### src/rtl/alu_pipe_pkg.sv
// Shared types for the pipelined ALU: function codes, flag bundle, masks.
// The DATA_N define sets the default datapath width.
`ifndef DATA_N
`define DATA_N 8
`endif

package alu_pipe_pkg;

    localparam int ALU_DATA_N = `DATA_N;

    typedef enum logic [3:0] {
        ALU_TXA = 4'd0,
        ALU_TXB = 4'd1,
        ALU_ADD = 4'd2,
        ALU_SUB = 4'd3,
        ALU_ASL = 4'd4,
        ALU_LSR = 4'd5,
        ALU_ROL = 4'd6,
        ALU_ROR = 4'd7,
        ALU_AND = 4'd8,
        ALU_ORA = 4'd9,
        ALU_EOR = 4'd10
    } alu_func_t;

    typedef struct packed {
        logic n;
        logic v;
        logic z;
        logic c;
    } flag_t;

    localparam logic [3:0] FLAG_MASK_NONE = 4'b0000;
    localparam logic [3:0] FLAG_MASK_ALL  = 4'b1111;
    localparam logic [3:0] FLAG_MASK_NZC  = 4'b1011;
    localparam logic [3:0] FLAG_MASK_NZ   = 4'b1010;

endpackage

### src/rtl/alu_comb.sv
// Combinational ALU: result, N/V/Z/C flags, flag mask and
// per-nibble binary carries for the decimal adjust stage.
module alu_comb
    import alu_pipe_pkg::*;
#(
    parameter int DATA_N = ALU_DATA_N,
    parameter int FUNC_N = 4
) (
    input  logic [FUNC_N-1:0]   func,
    input  logic [DATA_N-1:0]   a,
    input  logic [DATA_N-1:0]   b,
    input  logic                cin,
    output logic [DATA_N-1:0]   r,
    output flag_t               flags,
    output logic [3:0]          mask,
    output logic [DATA_N/4-1:0] nib_c
);

    localparam int MSB = DATA_N - 1;
    localparam int NIB = DATA_N / 4;

    logic              is_sub;
    logic [DATA_N-1:0] bx;
    logic [DATA_N:0]   sum;
    logic              c;
    logic              v;
    logic              known;

    assign is_sub = (func == FUNC_N'(ALU_SUB));
    assign bx     = is_sub ? ~b : b;
    assign sum    = {1'b0, a} + {1'b0, bx} + {{DATA_N{1'b0}}, cin};

    // Carry out of each nibble, recovered from the full-width sum.
    always_comb begin
        nib_c = '0;
        for (int i = 0; i < NIB - 1; i++) begin
            nib_c[i] = a[4*i+4] ^ bx[4*i+4] ^ sum[4*i+4];
        end
        nib_c[NIB-1] = sum[DATA_N];
    end

    always_comb begin
        r     = '0;
        c     = 1'b0;
        v     = 1'b0;
        known = 1'b1;
        mask  = FLAG_MASK_NONE;
        unique case (func)
            FUNC_N'(ALU_ADD), FUNC_N'(ALU_SUB): begin
                r    = sum[MSB:0];
                c    = sum[DATA_N];
                v    = (a[MSB] ^ r[MSB]) & (bx[MSB] ^ r[MSB]);
                mask = FLAG_MASK_ALL;
            end
            FUNC_N'(ALU_ASL): begin
                r    = {a[MSB-1:0], 1'b0};
                c    = a[MSB];
                mask = FLAG_MASK_NZC;
            end
            FUNC_N'(ALU_LSR): begin
                r    = {1'b0, a[MSB:1]};
                c    = a[0];
                mask = FLAG_MASK_NZC;
            end
            FUNC_N'(ALU_ROL): begin
                r    = {a[MSB-1:0], cin};
                c    = a[MSB];
                mask = FLAG_MASK_NZC;
            end
            FUNC_N'(ALU_ROR): begin
                r    = {cin, a[MSB:1]};
                c    = a[0];
                mask = FLAG_MASK_NZC;
            end
            FUNC_N'(ALU_TXA): begin
                r    = a;
                c    = cin;
                mask = FLAG_MASK_NZ;
            end
            FUNC_N'(ALU_TXB): begin
                r    = b;
                c    = cin;
                mask = FLAG_MASK_NZ;
            end
            FUNC_N'(ALU_AND): begin
                r    = a & b;
                c    = cin;
                mask = FLAG_MASK_NZ;
            end
            FUNC_N'(ALU_ORA): begin
                r    = a | b;
                c    = cin;
                mask = FLAG_MASK_NZ;
            end
            FUNC_N'(ALU_EOR): begin
                r    = a ^ b;
                c    = cin;
                mask = FLAG_MASK_NZ;
            end
            default: begin
                known = 1'b0;
            end
        endcase
        flags.n = known & r[MSB];
        flags.v = known & v;
        flags.z = known & (r == '0);
        flags.c = known & c;
    end

endmodule

### src/rtl/alu_pipe.sv
// Registered, valid/ready handshaked ALU with N/V/Z/C flags and mask.
// Define ALU_DECIMAL_EN to add the second-cycle 6502 BCD adjust.
module alu_pipe
    import alu_pipe_pkg::*;
#(
    parameter int DATA_N = ALU_DATA_N,
    parameter int FUNC_N = 4
) (
    input  logic              clk,
    input  logic              reset,
    input  logic              req_valid,
    output logic              req_ready,
    input  logic [FUNC_N-1:0] func,
    input  logic [DATA_N-1:0] a,
    input  logic [DATA_N-1:0] b,
    input  logic              cin,
    input  logic              dec,
    output logic              res_valid,
    input  logic              res_ready,
    output logic [DATA_N-1:0] result,
    output logic [3:0]        flags,
    output logic [3:0]        flag_mask
);

    localparam int NIB = DATA_N / 4;

`ifdef ALU_DECIMAL_EN
    typedef enum logic [1:0] {
        ST_IDLE = 2'd0,
        ST_FULL = 2'd1,
        ST_ADJ  = 2'd2
    } state_t;
`else
    typedef enum logic [1:0] {
        ST_IDLE = 2'd0,
        ST_FULL = 2'd1
    } state_t;
`endif

    state_t            state_q, state_d;
    logic [DATA_N-1:0] result_q, result_d;
    flag_t             flags_q, flags_d;
    logic [3:0]        mask_q, mask_d;

    logic [DATA_N-1:0] c_r;
    flag_t             c_flags;
    logic [3:0]        c_mask;
    logic [NIB-1:0]    c_nib;
    logic              accept;
    logic              pop;

    alu_comb #(
        .DATA_N (DATA_N),
        .FUNC_N (FUNC_N)
    ) u_comb (
        .func  (func),
        .a     (a),
        .b     (b),
        .cin   (cin),
        .r     (c_r),
        .flags (c_flags),
        .mask  (c_mask),
        .nib_c (c_nib)
    );

    assign req_ready = ~reset & ((state_q == ST_IDLE) |
                                 ((state_q == ST_FULL) & res_ready));
    assign accept    = req_valid & req_ready;
    assign res_valid = (state_q == ST_FULL);
    assign pop       = res_valid & res_ready;
    assign result    = result_q;
    assign flags     = flags_q;
    assign flag_mask = mask_q;

`ifdef ALU_DECIMAL_EN
    logic [NIB-1:0]    nib_q, nib_d;
    logic              sub_q, sub_d;
    logic              dec_op;
    logic [DATA_N-1:0] adj_r;
    logic              adj_c;
    logic [4:0]        digit;
    logic              ripple;
    logic              dcarry;

    assign dec_op = dec & ((func == FUNC_N'(ALU_ADD)) |
                           (func == FUNC_N'(ALU_SUB)));

    // ripple carries the extra decimal carry that the binary sum lacked.
    always_comb begin
        adj_r  = result_q;
        ripple = 1'b0;
        dcarry = 1'b0;
        digit  = '0;
        for (int i = 0; i < NIB; i++) begin
            digit = {1'b0, result_q[4*i +: 4]} + {4'd0, ripple};
            if (sub_q) begin
                if (!nib_q[i]) begin
                    adj_r[4*i +: 4] = result_q[4*i +: 4] - 4'd6;
                end
                dcarry = nib_q[i];
            end else begin
                dcarry = nib_q[i] | (digit > 5'd9);
                adj_r[4*i +: 4] = digit[3:0] + (dcarry ? 4'd6 : 4'd0);
                ripple = ~nib_q[i] & (digit > 5'd9);
            end
        end
        adj_c = dcarry;
    end
`else
    logic unused_dec;
    assign unused_dec = ^{dec, c_nib};
`endif

    always_comb begin
        state_d  = state_q;
        result_d = result_q;
        flags_d  = flags_q;
        mask_d   = mask_q;
`ifdef ALU_DECIMAL_EN
        nib_d    = nib_q;
        sub_d    = sub_q;
`endif
        if (accept) begin
            state_d  = ST_FULL;
            result_d = c_r;
            flags_d  = c_flags;
            mask_d   = c_mask;
`ifdef ALU_DECIMAL_EN
            if (dec_op) begin
                state_d = ST_ADJ;
                nib_d   = c_nib;
                sub_d   = (func == FUNC_N'(ALU_SUB));
            end
`endif
        end else if (pop) begin
            state_d = ST_IDLE;
        end
`ifdef ALU_DECIMAL_EN
        else if (state_q == ST_ADJ) begin
            state_d   = ST_FULL;
            result_d  = adj_r;
            flags_d.c = adj_c;
        end
`endif
    end

    always_ff @(posedge clk or posedge reset) begin
        if (reset) begin
            state_q  <= ST_IDLE;
            result_q <= '0;
            flags_q  <= '0;
            mask_q   <= '0;
`ifdef ALU_DECIMAL_EN
            nib_q    <= '0;
            sub_q    <= 1'b0;
`endif
        end else begin
            state_q  <= state_d;
            result_q <= result_d;
            flags_q  <= flags_d;
            mask_q   <= mask_d;
`ifdef ALU_DECIMAL_EN
            nib_q    <= nib_d;
            sub_q    <= sub_d;
`endif
        end
    end

endmodule

### config.mk
export PLATFORM = ihp-sg13g2
export DESIGN_NAME = alu_pipe
export DESIGN_NICKNAME = d
export VERILOG_FILES = /design/src/rtl/alu_pipe_pkg.sv /design/src/rtl/alu_comb.sv /design/src/rtl/alu_pipe.sv
export SDC_FILE = /design/constraint.sdc
export NUM_CORES = 1
export LEC_CHECK = 0
export ABC_AREA = 1
export CAP_MARGIN = 20
export CORE_MARGIN = 25
export CORE_UTILIZATION = 55
export DETAILED_ROUTE_END_ITERATION = 8
export DONT_BUFFER_PORTS = 1
export GPL_ROUTABILITY_DRIVEN = 0
export GPL_TIMING_DRIVEN = 0
export PLACE_DENSITY = 0.79
export SLEW_MARGIN = 20
export SYNTH_ARGS = -nofsm -noshare
export SYNTH_HDL_FRONTEND = slang
export SYNTH_HIERARCHICAL = 1
export SYNTH_SLANG_ARGS = --single-unit
export TNS_END_PERCENT = 100
### constraint.sdc
create_clock -name clk -period 2.6 [get_ports clk]
set_input_delay 0.65 -clock clk [delete_from_list [all_inputs] [get_ports clk]]
set_output_delay 0.65 -clock clk [all_outputs]
set_load 0.01 [all_outputs]
Word-level counts from Yosys, hierarchy flattened:

Index checks and enable logic that the tools add are counted.

* flip-flop bits (word level): 18
* bits in latches: 0
* RAM bits: 0
* bits in read-only memories: 0
* output and inout bits: 18
* word-level logic and storage cells: 54
* memories kept: 0

* add/sub/neg operators: 2
* multiply operators: 0
* divide/modulo/power cells: 0
* order comparisons: 0
* equal/unequal tests: 11
* shifts and indexed selects: 0
* mux-type cells: 8
* bitwise gates (word level): 16
* reductions and logical operators: 10

Operators with widths (count)
* $pmux 8 s10: 1
* $eq 4x3->1 const B: 4
* $eq 4x4->1 const B: 3
* $pmux 4 s3: 1
* $reduce_or 11->1: 1
* $add 8x8->9: 1
* $add 9x1->9: 1
* $and 1x1->1: 8
* $and 8x8->8: 1
* $eq 4x2->1 const B: 2
* $logic_not 8->1: 1
* $mux 8: 1
* $not 8->8: 1
* $or 8x8->8: 1
* $xor 8x8->8: 1
* $reduce_or 2->1: 3
* $reduce_or 5->1: 1
* $eq 4x1->1 const B: 1
* $logic_not 4->1: 1
* $mux 2: 2
* $pmux 1 s4: 1
* $reduce_or 4->1: 1
* $eq 2x1->1 const B: 1
* $logic_not 2->1: 1
* 5 further kinds: 7

Depth between registers and ports, before layout:

Gate-level depths: netlist of run 1.

* depth after elaboration: 8
* gate-level depth with buffers: 22

Cells and area by module:

The synthesis of run 1 kept the hierarchy.

By module, submodules not included
* alu_comb: instances 1, cells each 195, area an instance 1710.6 sq um, seq. area each 0.0 sq um
* alu_pipe: instances 1, cells each 77, area an instance 1417.0 sq um, seq. area each 832.8 sq um

Worst setup path before layout of run 1:

OpenSTA, ideal clock, no wires.

* path kind: input port to flip-flop
* from: input func[3]
* to: register result_q[7] (netlist: result[7])
* library setup time: 0.120 ns
* data arrival time: 2.115 ns
* data required time: 2.480 ns
* path slack: 0.365 ns
* stages: 21
* cell sequence: nor2_2 > nand3_1 > buf_4 > xnor2_1 > xnor2_1 > o21ai_1 > nand2_2 > nand2_2 > nand2_2 > nand2_2 > nand2_2 > nand2_2 > nand2_2 > nand3_1 > nand2_2 > nand2_1 > nand3_1 > nand2_2 > buf_1 > nand4_1 > nand2_1

* longest elaborated chain between the ends: 5

Ends and longest elaborated chain
* start: declaration: line alu_pipe.sv:13 `input logic [FUNC_N-1:0] func,`
* $eq 4x2->1: line alu_comb.sv:29, alu_comb.sv:48
* $mux 8: line alu_comb.sv:30 `assign bx = is_sub ? ~b : b;`
* $add 8x8->9: line alu_comb.sv:31 `assign sum = {1'b0, a} + {1'b0, bx} + {{DATA_N{1'b0}}, cin};`
* $add 9x1->9: line alu_comb.sv:31
* $pmux 8 s10 (*): line alu_comb.sv:48 `unique case (func)`
* via c_r[7]: line alu_pipe.sv:45 `logic [DATA_N-1:0] c_r;`
* end signal: assignment: line alu_pipe.sv:159 `result_q <= result_d;`
* end: declaration: line alu_pipe.sv:41 `logic [DATA_N-1:0] result_q, result_d;`

Mark *: on every way through the listed nets, which the timed path passes. The rest lies on a longest branch.
A chain may end at the register's enable or synchronous reset.

Worst setup path in the final report of run 1:

Ends and elaborated chain as after synthesis.

==> flow_summary.ini, run 1 <==
[synthesis]
ys_types = 23
ys_seq_elements = 17
syn-num-nets = 298
synth-main-ff-cell = dfrbpq_1
syn_avg_cell_area_um2 = 11.50
yosys.area.top_type = dfrbpq_1
synthTopCellsByArea = dfrbpq_1 27%, nand2_1 14%, nand2_2 7.7%
ys_seq_area_frac = 0.2663
synthCells = 272
ys_warn_count = 4
synth_area_um2 = 3128
netlist.area_leader.share = 0.2663

[run]
drv_cap = 0

[routing]
drc_errors = 0
wire_per_inst_um = 24.17
via_per_inst = 6.408
vias = 1871
finalWirelength_mm = 7.057
first_iter_violations = 159
final_antenna_net_count = 0
dr.pass1.iters = 4

[pwr]
power_density_nw_per_um2 = 216.7
peakVddDrop_mv = 0.8384
p_leak_nw = 142.6

[cts]
cts_resized = 0
clk_pin_slew_worst_paths_ps = 40
hold_buffers = 0
cts_max_path_buffers = 2
cts_setup_buffers = 0
clock_latency_ps = 180
cts_buffers = 5
htree_levels = 2
cts_tree = built
clock-sinks = 17
clock-root-buffer = buf_4

[sta]
fmax_ghz = 0.4376
finalHoldViolCount = 0
timing.hold.ws_ps = 320.6
drv_slew = 0
slew_headroom = 0.8863
post-route-period-util = 0.8790
fin_skew_ps = 2.032
grt_setup_unrepaired = no
setup-violations-final = 0
drv_fanout = 0
fin_tns_setup_ps = 0
tightest_slew_ps = 285.2
fin_crit_ps = 2285

[finish]
final_cell_mix = 59 x nand2_1, 32 x inv_1, 22 x nand2_2, 22 x nand3_1, 20 x o21ai_1
postLayoutCoreUtil = 0.6144
drive_above_1_share = 0.1370
area_growth_pct = 5.626
diodes = 0
final_common_cell = nand2_1
nets = 317

[critical_path]
regToRegSetupSlack_ps = 1430
path_max_fanout = 8
cp.required_ps = 2660
cp-end-kind = flip-flop
path_cells = nor2_2 -> nand3_1 -> buf_4 -> xnor2_1 -> xnor2_1 -> o21ai_1 -> nand2_2 -> nand2_2 -> nand2_2 -> nand2_2 -> nand2_2 -> nand2_2 -> nand2_2 -> nand3_1 -> nand2_2 -> nand2_1 -> nand3_1 -> nand2_2 -> buf_1 -> nand4_1 -> nand2_1
arrival_ps = 2350
cp_common_cell = nand2_2
start_kind = input port
worstSetupPathType = in -> reg
slowest_stage = o21ai_1
crit_path_max_incr_delay_ps = 160

[floorplanning]
start_util = 0.5816
nWellTaps = 0
io_pins = 44
die_w_um = 125.4
die-area_um2 = 15730
die_y_um = 125.4
core_area_um2 = 5378
rows = 19

[global_routing]
grt_pass1_vias = 1881
grt-ovfl-total = 0
grt_pass1_wl_mm = 11.56
antenna_found_initial = 0
grt_usage = 0.06370
grt_max_degree = 9

[place]
place.detailed.hpwl_mm = 5.849
io_buffers = 0

[hold_path]
holdCritPathClass = reg -> reg

[outcome]
status = finished clean
[synthesized netlist by cell type (4+ instances only)]
| library cell | count |
|---|---|
| nand2_2 | 22 |
| nor2_1 | 18 |
| a21oi_1 | 9 |
| dfrbpq_1 | 17 |
| xnor2_1 | 12 |
| buf_1 | 4 |
| nand3_1 | 22 |
| nand2b_1 | 4 |
| inv_1 | 29 |
| nor3_1 | 9 |
| nand2_1 | 59 |
| nand4_1 | 18 |
| a22oi_1 | 11 |
| o21ai_1 | 20 |
[report_power, final]
| group | internal [W] | total (W) | switching [W] |
|---|---|---|---|
| clock | 0.0000738 | 0.000131 | 0.0000570 |
| combinational | 0.0000598 | 0.000150 | 0.0000907 |
| sequential | 0.000405 | 0.000435 | 0.0000292 |
[per-layer routing]
metal,vias up,wire (µm),share of wire,GRT usage
Metal1,963,-,-,-
Metal2,835,3476,0.49,0.1572
Metal3,73,3238,0.46,0.1027
Metal4,0,341,0.048,0.001177
Metal5,-,0,0,0
[worst max-delay path: cells and delay by family]
family                 cells  cell delay, ps
AO/OA/AOI/OAI              1             160
buffers and inverters      2             210
AND/OR/NAND/NOR           16            1090
XOR/XNOR                   2             260
[area by class of cell]
class	count	area, µm²
fill	311	2074
buffer	10	130.6
timing repair buffer	12	87.09
sequential	17	832.8
clock inverter	3	16.33
multi-input combinational	214	1992
clock buffer	5	72.58
inverter	31	172.4
[worst paths after layout]
kind	startpoint	to	cells past startpoint
max	func[3]	result[7]	21
min	result[6]	result[6]	2
max reg2reg	state_q[0]	flag_mask[0]	8
min reg2reg	result[6]	result[6]	2
max in group asynchronous	reset	flags[1]	6
min in group asynchronous	reset	result[3]	4
[metrics by stage]
stage / worst slack (ps) / std cells / total power [W] / cell area, µm²
finish: 314.6 / 292 / 0.0007161 / 3304
detailed placement: 139.3 / 284 / 0.0005901 / 3215
global route: 122.8 / 292 / 0.0007595 / 3304
floorplan: 365.1 / 272 / 0.0005501 / 3128
global placement: 156.3 / 272 / 0.0005805 / 3128
CTS: 323.2 / 292 / 0.0007215 / 3304
[registers in the layout (all words and copies together) (netlist names)]
register / count
state_q: 1
result: 8
flags: 4
flag_mask: 4
[cells by family (layout without fill, tap and decap cells)]
kind of cell           count (synthesis)  after routing  synth area share
flip-flops                            17             17            0.2663
AND/OR/NAND/NOR                      158            158            0.4403
XOR/XNOR                              12             12           0.05569
AO/OA/AOI/OAI                         44             44            0.1408
buffers and inverters                 41             61           0.09688
Power figures use the tool's default switching activity.
==> run 2, diff against run 1 <==
Settings changed: PLACE_DENSITY 0.79 to 0.71.
==> run 2 against run 1 <==
Against the previous run:
- maximum frequency down 1.2%
- sequential cell count unchanged
- register-to-register slack about the same
- clock skew about the same
- via count down 1.0%
- global-route usage down 0.28 points
- first-iteration DRC count down 38%
- critical endpoint is now flags[1]
==> flow_summary.ini, run 2 (synthesis results as in run 1) <==
[outcome]
status = finished clean

[finish]
fillers = 329
nets = 317
largest_reg_flops = 8
postLayoutCoreUtil = 0.6144
finish.instance_area_um2 = 3304
final_common_cell = nand2_1
finalNonFillerCells = 292
area_growth_pct = 5.626
drive_above_1_share = 0.1370
final_cell_mix = 59 x nand2_1, 32 x inv_1, 22 x nand2_2, 22 x nand3_1, 20 x o21ai_1
diodes = 0

[routing]
wire_per_inst_um = 23.66
first_iter_violations = 98
final_antenna_net_count = 0
drc_errors = 0
dr.pass1.iters = 4
finalWirelength_mm = 6.910
via_per_inst = 6.342
vias = 1852

[sta]
post-route-period-util = 0.8895
slew_headroom = 0.8820
drv_fanout = 0
finalHoldViolCount = 0
fin_crit_ps = 2313
final.setup.worst_slack_ps = 287.2
fmax_ghz = 0.4324
grt_setup_unrepaired = no
drv_slew = 0
tightest_slew_ps = 295.8
setup-violations-final = 0
fin_skew_ps = 2.191
fin_tns_setup_ps = 0

[critical_path]
path_max_fanout = 8
regToRegSetupSlack_ps = 1430
startpoint = func[3]
start_kind = input port
arrival_ps = 2380
r2r-start = state_q[0]
cp.required_ps = 2670
cp-end-kind = flip-flop
worstSetupPathType = in -> reg

[cts]
clk_pin_slew_worst_paths_ps = 40
cts_setup_buffers = 0
cts_buffers = 5
cts_max_path_buffers = 2
hold_buffers = 0
clock_latency_ps = 180
cts_resized = 0
clock-root-buffer = buf_4
cts_tree = built
htree_levels = 2
clock-sinks = 17

[pwr]
power_density_nw_per_um2 = 216.5
peakVddDrop_mv = 1.429
p_leak_nw = 139.0

[floorplanning]
nWellTaps = 0
die_y_um = 125.4
io_pins = 44
start_util = 0.5816
die_w_um = 125.4
rows = 19
core_area_um2 = 5378
die-area_um2 = 15730

[place]
dp.cells = 284
place.detailed.hpwl_mm = 5.720
io_buffers = 0
place_ws_ps = 106.3
placed_cell_area_um2 = 3215

[hold_path]
min_from = flags[3]
holdCritPathClass = reg -> reg

[global_routing]
grt_max_degree = 9
grt_usage = 0.06094
grt_pass1_wl_mm = 10.96
grt-ovfl-total = 0
grt_pass1_vias = 1732
antenna_found_initial = 0

[run]
drv_cap = 0
[run 2: path summary, 6_finish.rpt]
| check | depth (start not counted) | end |
|---|---|---|
| worst max-delay path | 18 | flags[1] |
| worst min-delay path | 2 | flags[3] |
| worst max register to register | 8 | result[7] |
| worst min register to register | 2 | flags[3] |
| max in group asynchronous | 6 | flag_mask[3] |
| min in group asynchronous | 4 | flags[0] |
[run 2: area by class of cell]
type | instances | area [µm²] | share of cell area
Timing Repair Buffer | 12 | 87.09 | 0.02636
Clock buffer | 5 | 72.58 | 0.02197
Buffer | 10 | 130.6 | 0.03954
Inverter | 31 | 172.4 | 0.05217
Multi-Input combinational cell | 214 | 1992 | 0.6030
Sequential cell | 17 | 832.8 | 0.2521
Clock inverter | 3 | 16.33 | 0.004942
[run 2: report_power, final]
| part | switching, W | internal (W) |
|---|---|---|
| clock | 0.0000588 | 0.0000739 |
| sequential | 0.0000286 | 0.000405 |
| combinational | 0.0000887 | 0.0000597 |
| total | 0.000176 | 0.000539 |
[run 2: per-layer routing]
layer   up-vias  track usage  wire (µm)
Metal3       46      0.09593       3111
Metal4        0            0        193
Metal5        -            0          0
Metal2      843       0.1545       3605
Metal1      963            -          -
[run 2: metrics by stage]
step | total power, W | hold WS, ps
after floorplan | 0.0005501 | 290.7
after global placement | 0.0005802 | 313.9
after detailed placement | 0.0005889 | 319.1
after CTS | 0.0007220 | 330.1
after global routing | 0.0007560 | 348.4
final | 0.0007152 | 319.5
[run 2: critical path, stage by stage]
cell and delay (ps):
nor2_2 70, nand3_1 80, buf_4 130, xnor2_1 130
xnor2_1 140, o21ai_1 160, nand2_2 80, nand2_2 50
nand2_2 60, nand2_1 50, o21ai_1 100, nor2_1 90
nand3_1 110, nor2_2 70, nor2b_2 110, nor2b_2 110
nand4_1 120, nand2_1 60
==> run 3, diff against run 2 <==
Settings changed: CELL_PAD_IN_SITES_DETAIL_PLACEMENT from default to 1, CELL_PAD_IN_SITES_GLOBAL_PLACEMENT from default to 1, CORE_UTILIZATION 55 to 48, CTS_BUF_LIST from default to sg13g2_buf_4, PLACE_DENSITY 0.71 to default, PLACE_DENSITY_LB_ADDON from default to 0.1.
==> run 3 against run 2 <==
Against the previous run:
- wire length rose by 13%
- combinational power rose by 3%
- register-to-register slack got worse by 30 ps
- sequential power barely moved
- sequential share of layout area did not move
- final area did not move
==> flow_summary.ini, run 3 (synthesis results as in run 1) <==
[outcome]
status = finished clean

[cts]
clock_latency_ps = 190
cts_buffers = 5
cts_resized = 0
hold_buffers = 0
cts_max_path_buffers = 2
clock-root-buffer = buf_4
clk_pin_slew_worst_paths_ps = 40
htree_levels = 2
cts_setup_buffers = 0
cts_tree = built
clock-sinks = 17

[finish]
nets = 317
final_cell_mix = 59 x nand2_1, 32 x inv_1, 22 x nand2_2, 22 x nand3_1, 20 x o21ai_1
area_growth_pct = 5.626
diodes = 0
drive_above_1_share = 0.1370
final_common_cell = nand2_1
largest_reg_flops = 8
postLayoutCoreUtil = 0.5452
fillers = 485

[sta]
fin_crit_ps = 2330
tightest_slew_ps = 257.7
fin_skew_ps = 3.881
drv_fanout = 0
setup-violations-final = 0
fmax_ghz = 0.4293
post-route-period-util = 0.8960
slew_headroom = 0.8972
drv_slew = 0
final.setup.worst_slack_ps = 270.4
fin_tns_setup_ps = 0
grt_setup_unrepaired = no
finalHoldViolCount = 0

[critical_path]
regToRegSetupSlack_ps = 1400
crit_path_max_incr_delay_ps = 160
path_cells = nor2_2 -> nand3_1 -> buf_4 -> xnor2_1 -> xnor2_1 -> o21ai_1 -> nand2_2 -> nand2_2 -> nand2_2 -> nand2_1 -> o21ai_1 -> nor2_1 -> nand3_1 -> nor2_2 -> nor2b_2 -> nor2b_2 -> nand4_1 -> nand2_1
arrival_ps = 2390
cp_common_cell = nand2_2
path_buf_inv = 1
r2r_end = result[0]
start_kind = input port
path_delay_family = simple AND/OR/NAND/NOR gates
worstSetupPathType = in -> reg
r2r-start = state_q[0]
slowest_stage = o21ai_1
path_max_fanout = 8
r2r_cells = 8
cp.required_ps = 2660
cp-end-kind = flip-flop

[routing]
wire_per_inst_um = 26.81
finalWirelength_mm = 7.828
drc_errors = 0
via_per_inst = 6.329
dr.pass1.iters = 4
final_antenna_net_count = 0
first_iter_violations = 122
vias = 1848

[pwr]
p_leak_nw = 150.1
peakVddDrop_mv = 3.330
power_density_nw_per_um2 = 219.9

[floorplanning]
core_area_um2 = 6060
die_w_um = 130.7
io_pins = 44
start_util = 0.5162
die-area_um2 = 17090
die_y_um = 130.7
nWellTaps = 0
rows = 20

[global_routing]
grt_usage = 0.06254
grt_max_degree = 9
grt-ovfl-total = 0
grt_pass1_wl_mm = 12.41
grt_pass1_vias = 1906
antenna_found_initial = 0

[hold_path]
min_to = result[1]
hold_depth = 2
min_from = result[1]
holdCritPathClass = reg -> reg

[place]
io_buffers = 0
place.detailed.hpwl_mm = 6.399
place_ws_ps = 95.58

[run]
drv_cap = 0
==> run 3: final cells by class <==
| cell class | count | area (µm²) | area share |
|---|---|---|---|
| clock inverters | 3 | 16.33 | 0.004942 |
| repair buffers | 12 | 87.09 | 0.02636 |
| plain buffers | 10 | 130.6 | 0.03954 |
| clock buffers | 5 | 72.58 | 0.02197 |
| inverters | 31 | 172.4 | 0.05217 |
| flip-flops and latches | 17 | 832.8 | 0.2521 |
| multi-input cells | 214 | 1992 | 0.6030 |
==> run 3: where the power goes <==
part,total (W),internal (W),switching [W]
Sequential,0.000433,0.000405,0.0000283
Combinational,0.000153,0.0000598,0.0000927
Clock,0.000141,0.0000741,0.0000664
==> run 3: worst max path at each step <==
stage / from / endpoint / slack (ps) / cells past startpoint
after floorplan: func[3] / result[7] / 370 / 21
after global placement: func[3] / flags[1] / 110 / 18
after detailed placement: func[3] / flags[1] / 100 / 18
after CTS: func[3] / flags[1] / 280 / 18
after global routing: func[3] / flags[0] / 80 / 20
final: func[3] / flags[1] / 270 / 18
==> run 3: stage by stage <==
stage          instances  power (W)  hold slack, ps  area [µm²]
3_5_place_dp         284  0.0005924           322.6        3215
4_1_cts              292  0.0007314           333.4        3304
6_report             292  0.0007265           320.9        3304
2_1_floorplan        272  0.0005501           290.7        3128
3_3_place_gp         272  0.0005836           316.7        3128
5_1_grt              292  0.0007632           345.8        3304
==> run 3: layer usage <==
layer   share of wire  global-route usage  vias to the layer above  wire (µm)
Metal5              0                   0                        -          0
Metal1              -                   -                      969          -
Metal4          0.013           0.0007866                        0        102
Metal2           0.54              0.1555                      857       4195
Metal3           0.45              0.1000                       22       3531
==> run 3: tightest hold or removal path: cells and delay by family, from the launching register on <==
kind | cells | cell delay (ps)
and+or+nand+nor | 2 | 90
DFF | 1 | 200
